This run uses the IHP SG13G2 PDK with a modified .lib file. The gates' delay, capacitance and power values were changed, so the results differ from those of the original IHP SG13G2. The other PDK files (.lef, .gds, wire RC) are unchanged.

[src/rtl/mul4_tournament_evaluator.sv]
// Drives an evolved mul4 candidate with LFSR operand pairs and scores its outputs bitwise against A*B.
// Done pulses NUM_VECTORS*(SETTLE_CYCLES+2)+1 cycles after start; no backpressure, abort cancels.
module mul4_tournament_evaluator #(
    parameter int NUM_VECTORS   = 256,
    parameter int SETTLE_CYCLES = 1,
    parameter int SCORE_W       = 24
) (
    input  logic               clk,
    input  logic               rst_n,
    input  logic               start,
    input  logic               abort,
    input  logic [31:0]        seed,
    output logic [15:0]        cand_a1,
    output logic [15:0]        cand_a0,
    output logic [15:0]        cand_b1,
    output logic [15:0]        cand_b0,
    input  logic [15:0]        cand_y3,
    input  logic [15:0]        cand_y2,
    input  logic [15:0]        cand_y1,
    input  logic [15:0]        cand_y0,
    output logic               busy,
    output logic               done,
    output logic [SCORE_W-1:0] score,
    output logic [15:0]        perfect_cnt
);

    typedef enum logic [2:0] {ST_IDLE, ST_DRIVE, ST_WAIT, ST_COMPARE, ST_FIN} state_t;

    function automatic logic [31:0] lfsr_step(input logic [31:0] s);
        return s[0] ? ((s >> 1) ^ 32'h8020_0003) : (s >> 1);
    endfunction

    function automatic logic [6:0] popcount64(input logic [63:0] v);
        logic [6:0] cnt;
        cnt = 7'd0;
        for (int i = 0; i < 64; i++) begin
            cnt = cnt + 7'(v[i]);
        end
        return cnt;
    endfunction

    state_t               r_state, w_state_nxt;
    logic [31:0]          r_lfsr;
    logic [31:0]          r_op_a, r_op_b;
    logic [63:0]          r_gold;
    logic [15:0]          r_vec_cnt;
    logic [3:0]           r_wait_cnt;
    logic                 r_busy, r_done;
    logic [SCORE_W-1:0]   r_score;
    logic [15:0]          r_perfect;

    logic [31:0]          w_lfsr_b, w_lfsr_nxt;
    logic [63:0]          w_cand_y;
    logic [6:0]           w_match;
    logic [15:0]          w_vec_inc;
    logic                 w_last, w_abort;

    assign w_lfsr_b   = lfsr_step(r_lfsr);
    assign w_lfsr_nxt = lfsr_step(w_lfsr_b);
    assign w_cand_y   = {cand_y3, cand_y2, cand_y1, cand_y0};
    assign w_match    = popcount64(~(w_cand_y ^ r_gold));
    assign w_vec_inc  = r_vec_cnt + 16'd1;
    assign w_last     = (w_vec_inc == 16'(NUM_VECTORS));
    assign w_abort    = (r_state != ST_IDLE) && abort;

    always_ff @(posedge clk or negedge rst_n) begin
        if (!rst_n) begin
            r_state <= ST_IDLE;
        end else begin
            r_state <= w_state_nxt;
        end
    end

    always_comb begin
        w_state_nxt = r_state;
        case (r_state)
            ST_IDLE:    if (start) w_state_nxt = ST_DRIVE;
            ST_DRIVE:   w_state_nxt = (SETTLE_CYCLES > 0) ? ST_WAIT : ST_COMPARE;
            ST_WAIT:    if (r_wait_cnt == 4'(SETTLE_CYCLES - 1)) w_state_nxt = ST_COMPARE;
            ST_COMPARE: w_state_nxt = w_last ? ST_FIN : ST_DRIVE;
            ST_FIN:     w_state_nxt = ST_IDLE;
            default:    w_state_nxt = ST_IDLE;
        endcase
        // Abort wins over every in-flight transition, including the last COMPARE.
        if (w_abort) w_state_nxt = ST_IDLE;
    end

    always_ff @(posedge clk or negedge rst_n) begin
        if (!rst_n) begin
            r_lfsr     <= 32'd1;
            r_op_a     <= '0;
            r_op_b     <= '0;
            r_gold     <= '0;
            r_vec_cnt  <= '0;
            r_wait_cnt <= '0;
            r_busy     <= 1'b0;
            r_done     <= 1'b0;
            r_score    <= '0;
            r_perfect  <= '0;
        end else begin
            r_done <= 1'b0;
            if (w_abort) begin
                r_busy <= 1'b0;
            end else begin
                case (r_state)
                    ST_IDLE: begin
                        if (start) begin
                            r_lfsr    <= (seed == 32'd0) ? 32'd1 : seed;
                            r_score   <= '0;
                            r_perfect <= '0;
                            r_vec_cnt <= '0;
                            r_busy    <= 1'b1;
                        end
                    end
                    ST_DRIVE: begin
                        r_op_a     <= r_lfsr;
                        r_op_b     <= w_lfsr_b;
                        r_gold     <= {32'd0, r_lfsr} * {32'd0, w_lfsr_b};
                        r_lfsr     <= w_lfsr_nxt;
                        r_wait_cnt <= '0;
                    end
                    ST_WAIT: r_wait_cnt <= r_wait_cnt + 4'd1;
                    ST_COMPARE: begin
                        r_score   <= r_score + SCORE_W'(w_match);
                        if ((w_match == 7'd64) && (r_perfect != 16'hFFFF)) begin
                            r_perfect <= r_perfect + 16'd1;
                        end
                        r_vec_cnt <= w_vec_inc;
                    end
                    ST_FIN: begin
                        r_done <= 1'b1;
                        r_busy <= 1'b0;
                    end
                    default: ;
                endcase
            end
        end
    end

    assign cand_a1     = r_op_a[31:16];
    assign cand_a0     = r_op_a[15:0];
    assign cand_b1     = r_op_b[31:16];
    assign cand_b0     = r_op_b[15:0];
    assign busy        = r_busy;
    assign done        = r_done;
    assign score       = r_score;
    assign perfect_cnt = r_perfect;

endmodule
[config.mk]
export PLATFORM = ihp-sg13g2
export DESIGN_NAME = mul4_tournament_evaluator
export DESIGN_NICKNAME = d
export VERILOG_FILES = /design/src/rtl/mul4_tournament_evaluator.sv
export SDC_FILE = /design/constraint.sdc
export NUM_CORES = 2
export LEC_CHECK = 0
export ABC_AREA = 1
export BUFFER_PORTS_ARGS = -buffer_cell sg13g2_buf_2
export CORE_UTILIZATION = 55
export CTS_CLUSTER_SIZE = 6
export DETAILED_ROUTE_END_ITERATION = 10
export GPL_TIMING_DRIVEN = 0
export LIB_FILES = /design/modified/sg13g2_stdcell_typ_1p20V_25C.lib
export PLACE_DENSITY = 0.71
export SETUP_SLACK_MARGIN = 0.05
export SLEW_MARGIN = 20
export SYNTH_ARGS = -nofsm -noshare
export SYNTH_HDL_FRONTEND = slang
export SYNTH_SLANG_ARGS = --single-unit
[constraint.sdc]
create_clock -name clk -period 10.6 [get_ports clk]
set_input_delay 1.59 -clock clk [delete_from_list [all_inputs] [get_ports clk]]
set_output_delay 1.59 -clock clk [all_outputs]
set_load 0.005 [all_outputs]
[ihp-sg13g2_excerpts/config.mk]
# From ihp-sg13g2/config.mk (excerpt)
# A value set with ?= is a default, which the design's own settings replace.
export DONT_USE_CELLS += \
sg13g2_lgcp_1 \
sg13g2_sighold \
sg13g2_slgcp_1 \
sg13g2_dfrbp_2
export IO_PLACER_V ?= Metal2
export IO_PLACER_H ?= Metal3
export CORE_MARGIN ?= 17.5
export PLACE_DENSITY ?= 0.65
export MIN_ROUTING_LAYER    ?= Metal2
export MAX_ROUTING_LAYER    ?= Metal5
[ihp-sg13g2_excerpts/tech.lef]
# From ihp-sg13g2/lef/sg13g2_tech.lef (excerpt)
LAYER Metal2
  TYPE ROUTING ;
  DIRECTION VERTICAL ;
  PITCH 0.48 ;
  WIDTH 0.20 ;
END Metal2
LAYER Metal3
  TYPE ROUTING ;
  DIRECTION HORIZONTAL ;
  PITCH 0.42 ;
  WIDTH 0.20 ;
END Metal3
LAYER Metal4
  TYPE ROUTING ;
  DIRECTION VERTICAL ;
  PITCH 0.48 ;
  WIDTH 0.20 ;
END Metal4
LAYER Metal5
  TYPE ROUTING ;
  DIRECTION HORIZONTAL ;
  PITCH 0.42 ;
  WIDTH 0.20 ;
END Metal5
# From ihp-sg13g2/lef/sg13g2_stdcell.lef (excerpt)
SITE CoreSite
  CLASS CORE ;
  SIZE 0.48 BY 3.78 ;
END CoreSite
[ihp-sg13g2_excerpts/setRC.tcl]
# From ihp-sg13g2/setRC.tcl (excerpt)
# Resistance in kohm and capacitance in pF, per um of wire. Final timing uses extracted values instead.
set_layer_rc -layer Metal2 -resistance 2.53519E-03 -capacitance 1.69121E-04
set_layer_rc -layer Metal3 -resistance 1.54329E-03 -capacitance 1.82832E-04
set_layer_rc -layer Metal4 -resistance 6.31424E-04 -capacitance 1.66454E-04
set_layer_rc -layer Metal5 -resistance 6.84051E-04 -capacitance 8.57431E-05
set_wire_rc -signal -resistance 2.07259E-03 -capacitance 1.73072E-04
set_wire_rc -clock -resistance 2.48603E-03 -capacitance 1.44812E-04
[ihp-sg13g2_excerpts/modified/cells.lib]
/* modified .lib (not the original values) */
/* An excerpt, not the whole library; the values are the modified ones that the flow read. It holds,
   for a selection of cell families, the type with the most instances after synthesis. Some cells of
   the worst setup path after layout are included. Some of that path's arcs have their delay table,
   with only the index points near the path's slews and loads. Further tables are examples, with
   their first few index points only. Everything else is left out. */
/* /design/modified/sg13g2_stdcell_typ_1p20V_25C.lib (modified) */
library (sg13g2_stdcell_typ_1p20V_25C) {
  delay_model : table_lookup;
  capacitive_load_unit (1,pf);
  leakage_power_unit : "1pW";
  time_unit : "1ns";
  voltage_unit : "1V";
  nom_voltage : 1.2;
  power_lut_template (POWER_7x7ds1) {
    variable_1 : input_transition_time;
    variable_2 : total_output_net_capacitance;
  }
  lu_table_template (TIMING_DELAY_7x7ds1) {
    variable_1 : input_net_transition;
    variable_2 : total_output_net_capacitance;
  }
  power_lut_template (passive_POWER_7x1ds1) {
    variable_1 : input_transition_time;
  }
  cell (sg13g2_a21oi_1) {
    area : 9.072;
    cell_leakage_power : 120.201;
    pin (Y) {
      direction : "output";
      function : "!((A1*A2)+B1)";
    }
    pin (A1) {
      direction : "input";
      capacitance : 0.00322489;
    }
    pin (A2) {
      direction : "input";
      capacitance : 0.00326295;
    }
    pin (B1) {
      direction : "input";
      capacitance : 0.00307977;
    }
  }
  cell (sg13g2_a21oi_2) {
    area : 14.5152;
    pin (Y) {
      direction : "output";
      function : "!((A1*A2)+B1)";
      timing () {
        related_pin : "A1";
        timing_sense : negative_unate;
        timing_type : combinational;
        cell_fall (TIMING_DELAY_7x7ds1) {
          index_1 ("0.0966, 0.174");
          index_2 ("0.001, 0.0468");
          values ( \
            "0.0974976, 0.26876", \
            "0.123418, 0.325108" \
          );
        }
      }
    }
    pin (A1) {
      direction : "input";
      capacitance : 0.00621995;
    }
    pin (A2) {
      direction : "input";
      capacitance : 0.0065059;
    }
    pin (B1) {
      direction : "input";
      capacitance : 0.00603492;
    }
  }
  cell (sg13g2_and2_1) {
    area : 9.072;
    cell_leakage_power : 222.928;
    pin (X) {
      direction : "output";
      function : "(A*B)";
      timing () {
        related_pin : "A";
        timing_sense : positive_unate;
        timing_type : combinational;
        cell_rise (TIMING_DELAY_7x7ds1) {
          index_1 ("0.0186, 0.0966, 0.174");
          index_2 ("0.001, 0.0234");
          values ( \
            "0.116021, 0.236394", \
            "0.172353, 0.294429", \
            "0.209319, 0.332841" \
          );
        }
      }
    }
    pin (A) {
      direction : "input";
      capacitance : 0.0021866;
    }
    pin (B) {
      direction : "input";
      capacitance : 0.00218106;
    }
  }
  cell (sg13g2_buf_1) {
    area : 7.2576;
    cell_leakage_power : 145.618;
    pin (X) {
      direction : "output";
      function : "A";
    }
    pin (A) {
      direction : "input";
      capacitance : 0.00192388;
    }
  }
  cell (sg13g2_buf_8) {
    area : 23.5872;
    pin (X) {
      direction : "output";
      function : "A";
      timing () {
        related_pin : "A";
        timing_sense : positive_unate;
        timing_type : combinational;
        cell_fall (TIMING_DELAY_7x7ds1) {
          index_1 ("0.0186, 0.0966");
          index_2 ("0.001, 0.1872");
          values ( \
            "0.111582, 0.227594", \
            "0.17735, 0.295503" \
          );
        }
      }
    }
    pin (A) {
      direction : "input";
      capacitance : 0.00728091;
    }
  }
  cell (sg13g2_dfrbpq_1) {
    area : 48.9888;
    cell_leakage_power : 587.093;
    pin (Q) {
      direction : "output";
      function : "IQ";
      timing () {
        related_pin : "CLK";
        timing_sense : non_unate;
        timing_type : rising_edge;
        cell_fall (TIMING_DELAY_7x7ds1) {
          index_1 ("0.0186, 0.0966");
          index_2 ("0.001, 0.0234");
          values ( \
            "0.242227, 0.328315", \
            "0.301274, 0.387559" \
          );
        }
      }
    }
    pin (CLK) {
      direction : "input";
      capacitance : 0.00232653;
      internal_power () {
        rise_power (passive_POWER_7x1ds1) {
          index_1 ("0.0186, 0.0966");
          values ( \
            "0.0112677, 0.0108737" \
          );
        }
      }
    }
    pin (D) {
      direction : "input";
      capacitance : 0.00119248;
    }
    pin (RESET_B) {
      direction : "input";
      capacitance : 0.00427279;
    }
    ff (IQ,IQN) {
      clear : "RESET_B'";
      clocked_on : "CLK";
      next_state : "D";
    }
  }
  cell (sg13g2_inv_1) {
    area : 5.4432;
    cell_leakage_power : 56.7029;
    pin (Y) {
      direction : "output";
      function : "!(A)";
    }
    pin (A) {
      direction : "input";
      capacitance : 0.0029248;
    }
  }
  cell (sg13g2_inv_4) {
    area : 10.8864;
    pin (Y) {
      direction : "output";
      function : "!(A)";
      timing () {
        related_pin : "A";
        timing_sense : negative_unate;
        timing_type : combinational;
        cell_rise (TIMING_DELAY_7x7ds1) {
          index_1 ("0.0186, 0.0966, 0.174");
          index_2 ("0.001, 0.0936");
          values ( \
            "0.0292425, 0.147717", \
            "0.0543655, 0.221942", \
            "0.0664491, 0.280595" \
          );
        }
      }
    }
    pin (A) {
      direction : "input";
      capacitance : 0.0114455;
    }
  }
  cell (sg13g2_mux2_1) {
    area : 18.144;
    cell_leakage_power : 399.069;
    pin (X) {
      direction : "output";
      function : "(!S*A0)+(S*A1)";
      timing () {
        related_pin : "A0";
        timing_sense : positive_unate;
        timing_type : combinational;
        cell_rise (TIMING_DELAY_7x7ds1) {
          index_1 ("0.0186, 0.0966");
          index_2 ("0.001, 0.0234, 0.039");
          values ( \
            "0.0940926, 0.1782, 0.231068", \
            "0.136389, 0.220893, 0.273875" \
          );
        }
      }
    }
    pin (A0) {
      direction : "input";
      capacitance : 0.00264152;
    }
    pin (A1) {
      direction : "input";
      capacitance : 0.00274038;
    }
    pin (S) {
      direction : "input";
      capacitance : 0.00479779;
    }
  }
  cell (sg13g2_nand2_1) {
    area : 7.2576;
    cell_leakage_power : 73.121;
    pin (Y) {
      direction : "output";
      function : "!(A*B)";
      timing () {
        related_pin : "A";
        timing_sense : negative_unate;
        timing_type : combinational;
        cell_rise (TIMING_DELAY_7x7ds1) {
          index_1 ("0.0186, 0.0966, 0.174");
          index_2 ("0.001, 0.0234");
          values ( \
            "0.0406652, 0.15548", \
            "0.078233, 0.231828", \
            "0.0969809, 0.292321" \
          );
        }
      }
    }
    pin (A) {
      direction : "input";
      capacitance : 0.0034054;
    }
    pin (B) {
      direction : "input";
      capacitance : 0.00351418;
    }
  }
  cell (sg13g2_nor2_1) {
    area : 7.2576;
    cell_leakage_power : 67.9973;
    pin (Y) {
      direction : "output";
      function : "!(A+B)";
      internal_power () {
        related_pin : "B";
        rise_power (POWER_7x7ds1) {
          index_1 ("0.0186, 0.0966");
          index_2 ("0.001, 0.0234");
          values ( \
            "0.00300584, 0.00356805", \
            "0.00289359, 0.00322721" \
          );
        }
      }
    }
    pin (A) {
      direction : "input";
      capacitance : 0.003588;
    }
    pin (B) {
      direction : "input";
      capacitance : 0.00344449;
    }
  }
  cell (sg13g2_nor2b_1) {
    area : 9.072;
    pin (Y) {
      direction : "output";
      function : "!(A+!B_N)";
      timing () {
        related_pin : "A";
        timing_sense : negative_unate;
        timing_type : combinational;
        cell_rise (TIMING_DELAY_7x7ds1) {
          index_1 ("0.0186, 0.0966, 0.174, 0.3294, 0.6408");
          index_2 ("0.001, 0.0234");
          values ( \
            "0.0445057, 0.211791", \
            "0.0734002, 0.256234", \
            "0.0889765, 0.298371", \
            "0.110222, 0.371687", \
            "0.138848, 0.482433" \
          );
        }
      }
    }
    pin (A) {
      direction : "input";
      capacitance : 0.00344971;
    }
    pin (B_N) {
      direction : "input";
      capacitance : 0.0026738;
    }
  }
  cell (sg13g2_o21ai_1) {
    area : 9.072;
    cell_leakage_power : 121.574;
    pin (Y) {
      direction : "output";
      function : "!((A1+A2)*B1)";
      timing () {
        related_pin : "A2";
        timing_sense : negative_unate;
        timing_type : combinational;
        cell_fall (TIMING_DELAY_7x7ds1) {
          index_1 ("0.0186, 0.0966");
          index_2 ("0.001, 0.0234, 0.039");
          values ( \
            "0.0381427, 0.129663, 0.191924", \
            "0.0606886, 0.163679, 0.226744" \
          );
        }
      }
    }
    pin (A1) {
      direction : "input";
      capacitance : 0.00360756;
    }
    pin (A2) {
      direction : "input";
      capacitance : 0.00357444;
    }
    pin (B1) {
      direction : "input";
      capacitance : 0.0034343;
    }
  }
  cell (sg13g2_or2_1) {
    area : 9.072;
    cell_leakage_power : 189.577;
    pin (X) {
      direction : "output";
      function : "(A+B)";
      timing () {
        related_pin : "A";
        timing_sense : positive_unate;
        timing_type : combinational;
        cell_rise (TIMING_DELAY_7x7ds1) {
          index_1 ("0.0186, 0.0966");
          index_2 ("0.001, 0.0234");
          values ( \
            "0.0772224, 0.167607", \
            "0.128137, 0.219238" \
          );
        }
      }
    }
    pin (A) {
      direction : "input";
      capacitance : 0.0021725;
    }
    pin (B) {
      direction : "input";
      capacitance : 0.00202147;
    }
  }
  cell (sg13g2_xnor2_1) {
    area : 14.5152;
    cell_leakage_power : 268.778;
    pin (Y) {
      direction : "output";
      function : "!(A^B)";
      internal_power () {
        related_pin : "B";
        rise_power (POWER_7x7ds1) {
          index_1 ("0.0186, 0.0966, 0.174");
          index_2 ("0.001, 0.0234");
          values ( \
            "0.00962514, 0.00958514", \
            "0.00921714, 0.0094079", \
            "0.00922389, 0.00942476" \
          );
        }
      }
    }
    pin (A) {
      direction : "input";
      capacitance : 0.00697102;
    }
    pin (B) {
      direction : "input";
      capacitance : 0.0063095;
    }
  }
  cell (sg13g2_xor2_1) {
    area : 14.5152;
    pin (X) {
      direction : "output";
      function : "(A^B)";
      timing () {
        related_pin : "B";
        timing_sense : non_unate;
        timing_type : combinational;
        cell_rise (TIMING_DELAY_7x7ds1) {
          index_1 ("0.0966, 0.174");
          index_2 ("0.001, 0.0234, 0.039");
          values ( \
            "0.122733, 0.344477, 0.48948", \
            "0.146825, 0.387907, 0.534709" \
          );
        }
      }
    }
    pin (A) {
      direction : "input";
      capacitance : 0.00712413;
    }
    pin (B) {
      direction : "input";
      capacitance : 0.00636816;
    }
  }
}
Results with the modified .lib:
## Word level (Yosys, flattened, before mapping)

Index checks and enable logic that the tools add are counted.

- Reduce and logical (&&, ||, !) cells: 17
- Equal/unequal tests: 11
- Multiplexer cells: 22
- Multipliers: 1
- $add $sub $neg: 67
- Bitwise operators: 5

Operators by type and width:

| operator | count |
|---|---|
| adder 7 x 1 -> 7 bit | 57 |
| two-way mux 32 bit | 4 |
| multiplier 32 x 32 -> 64 bit | 1 |
| NOT 64 bit | 1 |
| one-hot mux 16 bit (2 select lines) | 2 |
| one-hot mux 32 bit (2 select lines) | 1 |
| bitwise XOR 64 bit | 1 |
| one-hot mux 24 bit (2 select lines) | 1 |
| adder 16 x 1 -> 16 bit, second input constant | 2 |
| zero test 32 bit | 1 |
| two-way mux 16 bit | 2 |
| adder 24 x 7 -> 24 bit | 1 |
| two-way mux 24 bit | 1 |
| equality test 16 x 9 -> 1 bit, second input constant | 1 |
| inequality test 16 bit, second input constant | 1 |
| two-way mux 3 bit | 4 |
| one-hot mux 3 bit (4 select lines) | 1 |
| NOT 3 -> 4 bit | 2 |
| one-hot mux 4 bit (2 select lines) | 1 |
| AND reduction 2 bit | 4 |
| adder 6 x 1 -> 7 bit | 1 |
| equality test 7 bit, second input constant | 1 |
| adder 5 x 1 -> 6 bit | 1 |
| equality test 3 x 2 -> 1 bit, second input constant | 2 |
| 19 further kinds | 29 |

- Input bits: 100
- Register bits after elaboration: 225
- Output and inout port bits: 106
- Word-level logic and storage cells: 134

## Depth between registers and ports, before layout

- Depth in word-level cells: 69
- Gate-level depth with buffers: 59
- Mapped depth without buffers: 56

## Worst setup path before layout

No wires, ideal clock.

- Path kind: input-to-reg
- From: input cand_y0[0]
- To: register r_score[23] (netlist: score[23])
- Buffers on the path: 3
- Data arrival time: 7.888 ns
- Cell stages on the path: 40
- Library setup time: 0.195 ns
- Setup slack: 2.517 ns
- Required time: 10.405 ns
- Path through: buf_4 nor2b_2 nor2_1 nor2_2 nor2_2 nor2_1 o21ai_1 inv_4 nor2_2 nor2_1 nor3_2 inv_2 o21ai_1 buf_4 nor2b_2 inv_2 o21ai_1 xor2_1 [... 4 more ...] xnor2_1 and2_1 buf_2 nand2b_2 xnor2_1 xor2_1 inv_1 o21ai_1 nand2_2 xnor2_1 nor3_2 o21ai_1 nor4_2 nand3_1 nor4_2 nand2_2 o21ai_1 nor2_1

- Cells in the longest elaborated chain, start to end: 67

Ends and longest elaborated chain:

| item | RTL line | source |
|---|---|---|
| start, declared | 20 | `input logic [15:0] cand_y0,` |
| bitwise XOR 64 bit | 61 | `assign w_match = popcount64(~(w_cand_y ^ r_gold));` |
| NOT 64 bit | 61 |  |
| adder 1 x 1 -> 2 bit | 37 | `cnt = cnt + 7'(v[i]);` |
| adder 2 x 1 -> 3 bit | 37 |  |
| adder 3 x 1 -> 4 bit | 37 |  |
| adder 4 x 1 -> 5 bit | 37 |  |
| adder 5 x 1 -> 6 bit | 37 |  |
| adder 6 x 1 -> 7 bit | 37 |  |
| adder 7 x 1 -> 7 bit (57 in a row) | 37 |  |
| adder 24 x 7 -> 24 bit | 124 | `r_score <= r_score + SCORE_W'(w_match);` |
| one-hot mux 24 bit (2 select lines) | 105 | `case (r_state)` |
| end signal, assigned | 124 |  |
| end, declared | 49 | `logic [SCORE_W-1:0] r_score;` |

Every way passes these cells.
A chain may end at the register's enable or synchronous reset.

## Worst setup path in the final report

- From: register r_lfsr[31]
- To: register r_gold[60]

- Cells in the longest elaborated chain, start to end: 2

Ends and longest elaborated chain:

| item | RTL line | source |
|---|---|---|
| start, declared | 43 | `logic [31:0] r_lfsr;` |
| start signal, assigned | 108 | `r_lfsr <= (seed == 32'd0) ? 32'd1 : seed;` |
| start signal, assigned | 119 | `r_lfsr <= w_lfsr_nxt;` |
| two-way mux 32 bit | 30 | `return s[0] ? ((s >> 1) ^ 32'h8020_0003) : (s >> 1);` |
| multiplier 32 x 32 -> 64 bit (*) | 118 | `r_gold <= {32'd0, r_lfsr} * {32'd0, w_lfsr_b};` |
| end signal, assigned | 118 |  |
| end, declared | 45 | `logic [63:0] r_gold;` |

Every way passes the cells marked *; elsewhere a longest branch is shown, timed or not.

## Use of the excerpt's cells after synthesis

Instances and area:

| cell | count | area (sq um) |
|---|---|---|
| nor2_1 | 2771 | 20110.8 |
| inv_1 | 1348 | 7337.4 |
| o21ai_1 | 1002 | 9090.1 |
| xnor2_1 | 711 | 10320.3 |
| nand2_1 | 644 | 4673.9 |
| nor2b_1 | 455 | 4127.8 |
| a21oi_1 | 369 | 3347.6 |
| dfrbpq_1 | 196 | 9601.8 |
| xor2_1 | 186 | 2699.8 |
| buf_1 | 146 | 1059.6 |
| buf_8 | 92 | 2170.0 |
| and2_1 | 69 | 626.0 |
| inv_4 | 41 | 446.3 |
| a21oi_2 | 23 | 333.8 |
| or2_1 | 16 | 145.2 |
| mux2_1 | 3 | 54.4 |
| types not in the excerpt (24) | 2353 | 26913.0 |
| all cells | 10425 | 103057.9 |

## Slew, load and delay along the final worst setup path

With extracted wires. A load is pins plus wire; the timer also models wire resistance, so a delay can differ from the table's value at that load.

- Path kind: reg-to-reg
- Launch clock arrival: 0.5743 ns

Arcs:

| cell | arc | edge in and out | wire delay to the input (ns) | input slew (ns) | load (pF) | cell delay (ns) | output arrival (ns) |
|---|---|---|---|---|---|---|---|
| dfrbpq_1 | CLK to Q | rise to fall | 0.0000 | 0.0483 | 0.0098 | 0.2983 | 0.8726 |
| buf_8 | A to X | fall to fall | 0.0001 | 0.0606 | 0.0202 | 0.1590 | 1.0318 |
| inv_4 | A to Y | fall to rise | 0.0002 | 0.0429 | 0.0379 | 0.0902 | 1.1221 |
| buf_16 | A to X | rise to rise | 0.0002 | 0.0849 | 0.0468 | 0.1715 | 1.2938 |
| buf_1 | A to X | rise to rise | 0.0012 | 0.0495 | 0.1029 | 0.6150 | 1.9099 |
| buf_16 | A to X | rise to rise | 0.0090 | 0.7450 | 0.0406 | 0.3951 | 2.3140 |
| buf_1 | A to X | rise to rise | 0.0004 | 0.0942 | 0.0858 | 0.5696 | 2.8840 |
| nor2_2 | B to Y | rise to fall | 0.0020 | 0.6226 | 0.0173 | 0.2085 | 3.0945 |
| xor2_1 | B to X | fall to rise | 0.0002 | 0.1722 | 0.0143 | 0.2894 | 3.3841 |
| xnor2_1 | A to Y | rise to rise | 0.0001 | 0.3158 | 0.0188 | 0.4089 | 3.7931 |
| xnor2_1 | B to Y | rise to rise | 0.0003 | 0.3331 | 0.0131 | 0.3559 | 4.1493 |
| xnor2_1 | A to Y | rise to rise | 0.0001 | 0.2951 | 0.0152 | 0.3572 | 4.5066 |
| [... 18 more ...] | n/a | n/a | n/a | n/a | n/a | n/a | n/a |
| nor2b_2 | B_N to Y | rise to rise | 0.0000 | 0.0899 | 0.0093 | 0.1736 | 9.2157 |
| o21ai_1 | A2 to Y | rise to fall | 0.0000 | 0.0780 | 0.0076 | 0.0850 | 9.3008 |
| o21ai_1 | A2 to Y | fall to rise | 0.0001 | 0.0850 | 0.0145 | 0.1763 | 9.4772 |
| a21oi_2 | A1 to Y | rise to fall | 0.0004 | 0.1720 | 0.0144 | 0.1815 | 9.6591 |
| o21ai_1 | A2 to Y | fall to rise | 0.0001 | 0.1633 | 0.0070 | 0.1481 | 9.8074 |
| a21oi_2 | A1 to Y | rise to fall | 0.0001 | 0.1165 | 0.0324 | 0.2267 | 10.0341 |
| nor2b_1 | A to Y | fall to rise | 0.0004 | 0.1904 | 0.0079 | 0.1574 | 10.1918 |
| nor2b_2 | A to Y | rise to fall | 0.0001 | 0.1338 | 0.0081 | 0.0741 | 10.2660 |
| nor2b_2 | A to Y | fall to rise | 0.0001 | 0.0497 | 0.0075 | 0.0743 | 10.3404 |
| nor2_2 | B to Y | rise to fall | 0.0000 | 0.0661 | 0.0211 | 0.0846 | 10.4250 |
| nor2b_1 | A to Y | fall to rise | 0.0007 | 0.0773 | 0.0092 | 0.1316 | 10.5573 |
| nor2b_2 | A to Y | rise to fall | 0.0001 | 0.1244 | 0.0023 | 0.0575 | 10.6148 |

- Data arrival time: 10.6148 ns
- Required time: 11.0040 ns
- Setup slack: 0.3892 ns

Results with the modified .lib:
==> run summary <==
Final setup viols: 0
Starting Density: 0.553
Drt drc: 0
Top Family by Delay on Critical Path: XOR/XNOR gates
RSZ-0062 raised after global routing: true
GRT Resource Usage Total: 0.196
1st-iter DRT viols: 6241
Die Ht: 468 um
Placer congestion estimate: 0.616
Distinct cells, synth: 40
Post-Syn Area: 103000 um2
Yosys warns: 1
Most common cell in the synthesized netlist: nor2_1
Routed len/inst: 31.2 um
Synthesized instance count: 10400
Worst Path Required: 11000 ps
Via-per-instance ratio: 6.38
F_max: 97.9 MHz
# port buffers: 202
Pre-CTS setup slack: -2330 ps
Max-fanout violation count: 1
Clk Latency, worst-skew pair: 610 ps
Multi-input logic area: 76200 um2
First-pass GRT wire length: 475000 um
Tap Cells: 0
Seq/Total Area, Yosys: 0.0932
Failing checks: max-fanout violations
FP Rows: 114
Synth area leaders: nor2_1 (20%), xnor2_1 (10%), nor3_1 (9.7%)
Wirelength, routed: 342000 um
Hpwl dp: 295000 um
Crit path top cell by count: xnor2_1
Register area: 9600 um2
WP data arrival: 10610 ps
Largest net degree at the start of global routing: 17
Worst setup EP type: flop
Cell taking the most area after synthesis: nor2_1
Die ar.: 219000 um2
Area share of the largest cell type after synthesis: 0.195
Final worst slack: 389 ps
Clock slew at reported path FFs: 50 ps
Relative slew slack: 0.602
Hold crit path type: flop to flop
Num ports: 206
Status: complete, but fails checks
Max cap viols: 0
Top cells by instance count after synthesis: nor2_1 (2771), inv_1 (1348), nor3_1 (1097)
Tmin final: 10210 ps
Post-Syn Area per Cell: 9.89 um2
CTS buffer count: 49
Max incr delay on CP: 610 ps
Chip width: 468 um
Root Driver: buf_16
Pin slew with the least headroom to its limit: 999 ps
Clock Skew: 44.7 ps
Crit Path Max Fanout: 8
Max Buffers Root-to-Sink: 3
Vias in the first global route: 61200
Tcrit/Tclk final: 0.963
DR pass1 iterations: 5
Total gr overflow: 0
Flops & latches, synth: 196
Initial antenna violation count: 2
Core Area: 186000 um2
Fin. Hold Viols: 0
WS Path Type: flop to flop
Dominant synthesized flop cell: dfrbpq_1
Hold buffer count at CTS: 0
Vias post-DR: 70000
Area grow syn2layout: 6.60%
Final antenna-violating net count: 0
Fill cells: 11300
Final #Nets: 11100
Fin. max-slew vios: 0
CP Buf/Inv Count: 10
Share of layout cells above drive strength 1: 0.147
Syn_nets: 10500
Sink Count: 196
CTS tree: built
Critical-path top delay cell: buf_1
Htree depth: 5
Worst Setup Start Kind: flop
==> cell type report <==
class	instances	share of cell area
repair buffers	498	0.0401
flip-flops and latches	196	0.0874
plain buffers	443	0.0742
inverters	1562	0.0838
multi-input cells	8224	0.694
clock buffers	53	0.0206
diodes	1	0.0000495
==> registers in the layout (all words and copies together) (netlist names) <==
register and flops:
r_gold 64, r_op_a 31, busy 1, r_wait_cnt 4, perfect_cnt 16, r_state 3, score 24, r_op_b 4
r_lfsr 32, r_vec_cnt 16, done 1
==> worst min-delay path, cell delays in order (launching register included) <==
cell	delay [ps]
dfrbpq_1	280
a21oi_1	80
nor3_1	60
==> kinds of logic after synthesis <==
| group | count (synthesis) | share of synthesized area |
|---|---|---|
| flip-flops | 196 | 0.0932 |
| XOR/XNOR | 897 | 0.126 |
| multiplexers | 3 | 0.000528 |
| AO/OA/AOI/OAI | 1496 | 0.136 |
| buffers and inverters | 2005 | 0.168 |
| AND/OR/NAND/NOR | 5828 | 0.476 |
==> final timing paths <==
path,from,end,slack [ps],depth (start not counted)
worst max-delay path,r_lfsr[31],r_gold[60],390,41
worst max register to register,r_lfsr[31],r_gold[60],390,41
min in group asynchronous,rst_n,r_lfsr[8],2700,3
worst min-delay path,r_vec_cnt[4],r_vec_cnt[4],480,2
worst min register to register,r_vec_cnt[4],r_vec_cnt[4],480,2
max in group asynchronous,rst_n,r_gold[40],6170,6
==> layer usage <==
| metal | routed length, um | global-route usage | up-vias |
|---|---|---|---|
| Metal5 | 10500 | 0.0154 | - |
| Metal4 | 54900 | 0.0652 | 577 |
| Metal3 | 140000 | 0.298 | 4623 |
| Metal1 | - | - | 33800 |
| Metal2 | 136000 | 0.419 | 31100 |
==> repair_timing <==
item	4_1_cts	5_1_grt
hold endpoints to repair	0	0
gates resized for setup	51	120
setup buffers	15	37
endpoints found under the setup margin	39	22
pin swaps	12	43
==> per-stage QoR <==
step / area [um2] / setup TNS, ps / cells / hold WS (ps) / utilization
after global routing: 110000 / -91.2 / 11000 / 510 / 0.589
after floorplan: 103000 / 0 / 10400 / 443 / -
after global placement: 105000 / 0 / 10600 / 450 / 0.563
after CTS: 109000 / 0 / 10900 / 480 / 0.586
after detailed placement: 107000 / -52180 / 10900 / 470 / 0.572
final: 110000 / 0 / 11000 / 479 / 0.589
==> layout by cell type, fill, tap and decap left out, types with 4 or more instances in the layout <==
master    synthesis  routed
and3_1            4       4
nand4_1          13      13
and2_1           69      69
buf_4            60      79
buf_8            92     100
nand2_1         644     636
a21oi_2          23      25
nor4_1           12      12
o21ai_1        1002    1002
nand2b_1         51      51
nor2b_2          76      78
nor3_2          157     159
buf_16           75     124
buf_1           146     321
xor2_1          186     186
inv_8             9      10
inv_2           162     164
buf_2            70     370
nor2_1         2771    2759
a21oi_1         369     367
a22oi_1          49      49
inv_1          1348    1346
inv_4            41      40
nand2b_2          4       4
nand3_1          19      19
a221oi_1         34      34
nand2_2         103     111
dfrbpq_1        196     196
xnor2_1         711     711
a21o_1           19      19
nor2b_1         455     453
nor3_1         1097    1095
nor2_2          329     341
or2_1            16      16
Power is not shown: default switching activity piles up to over one toggle a cycle in this logic, so the estimate is an artifact.
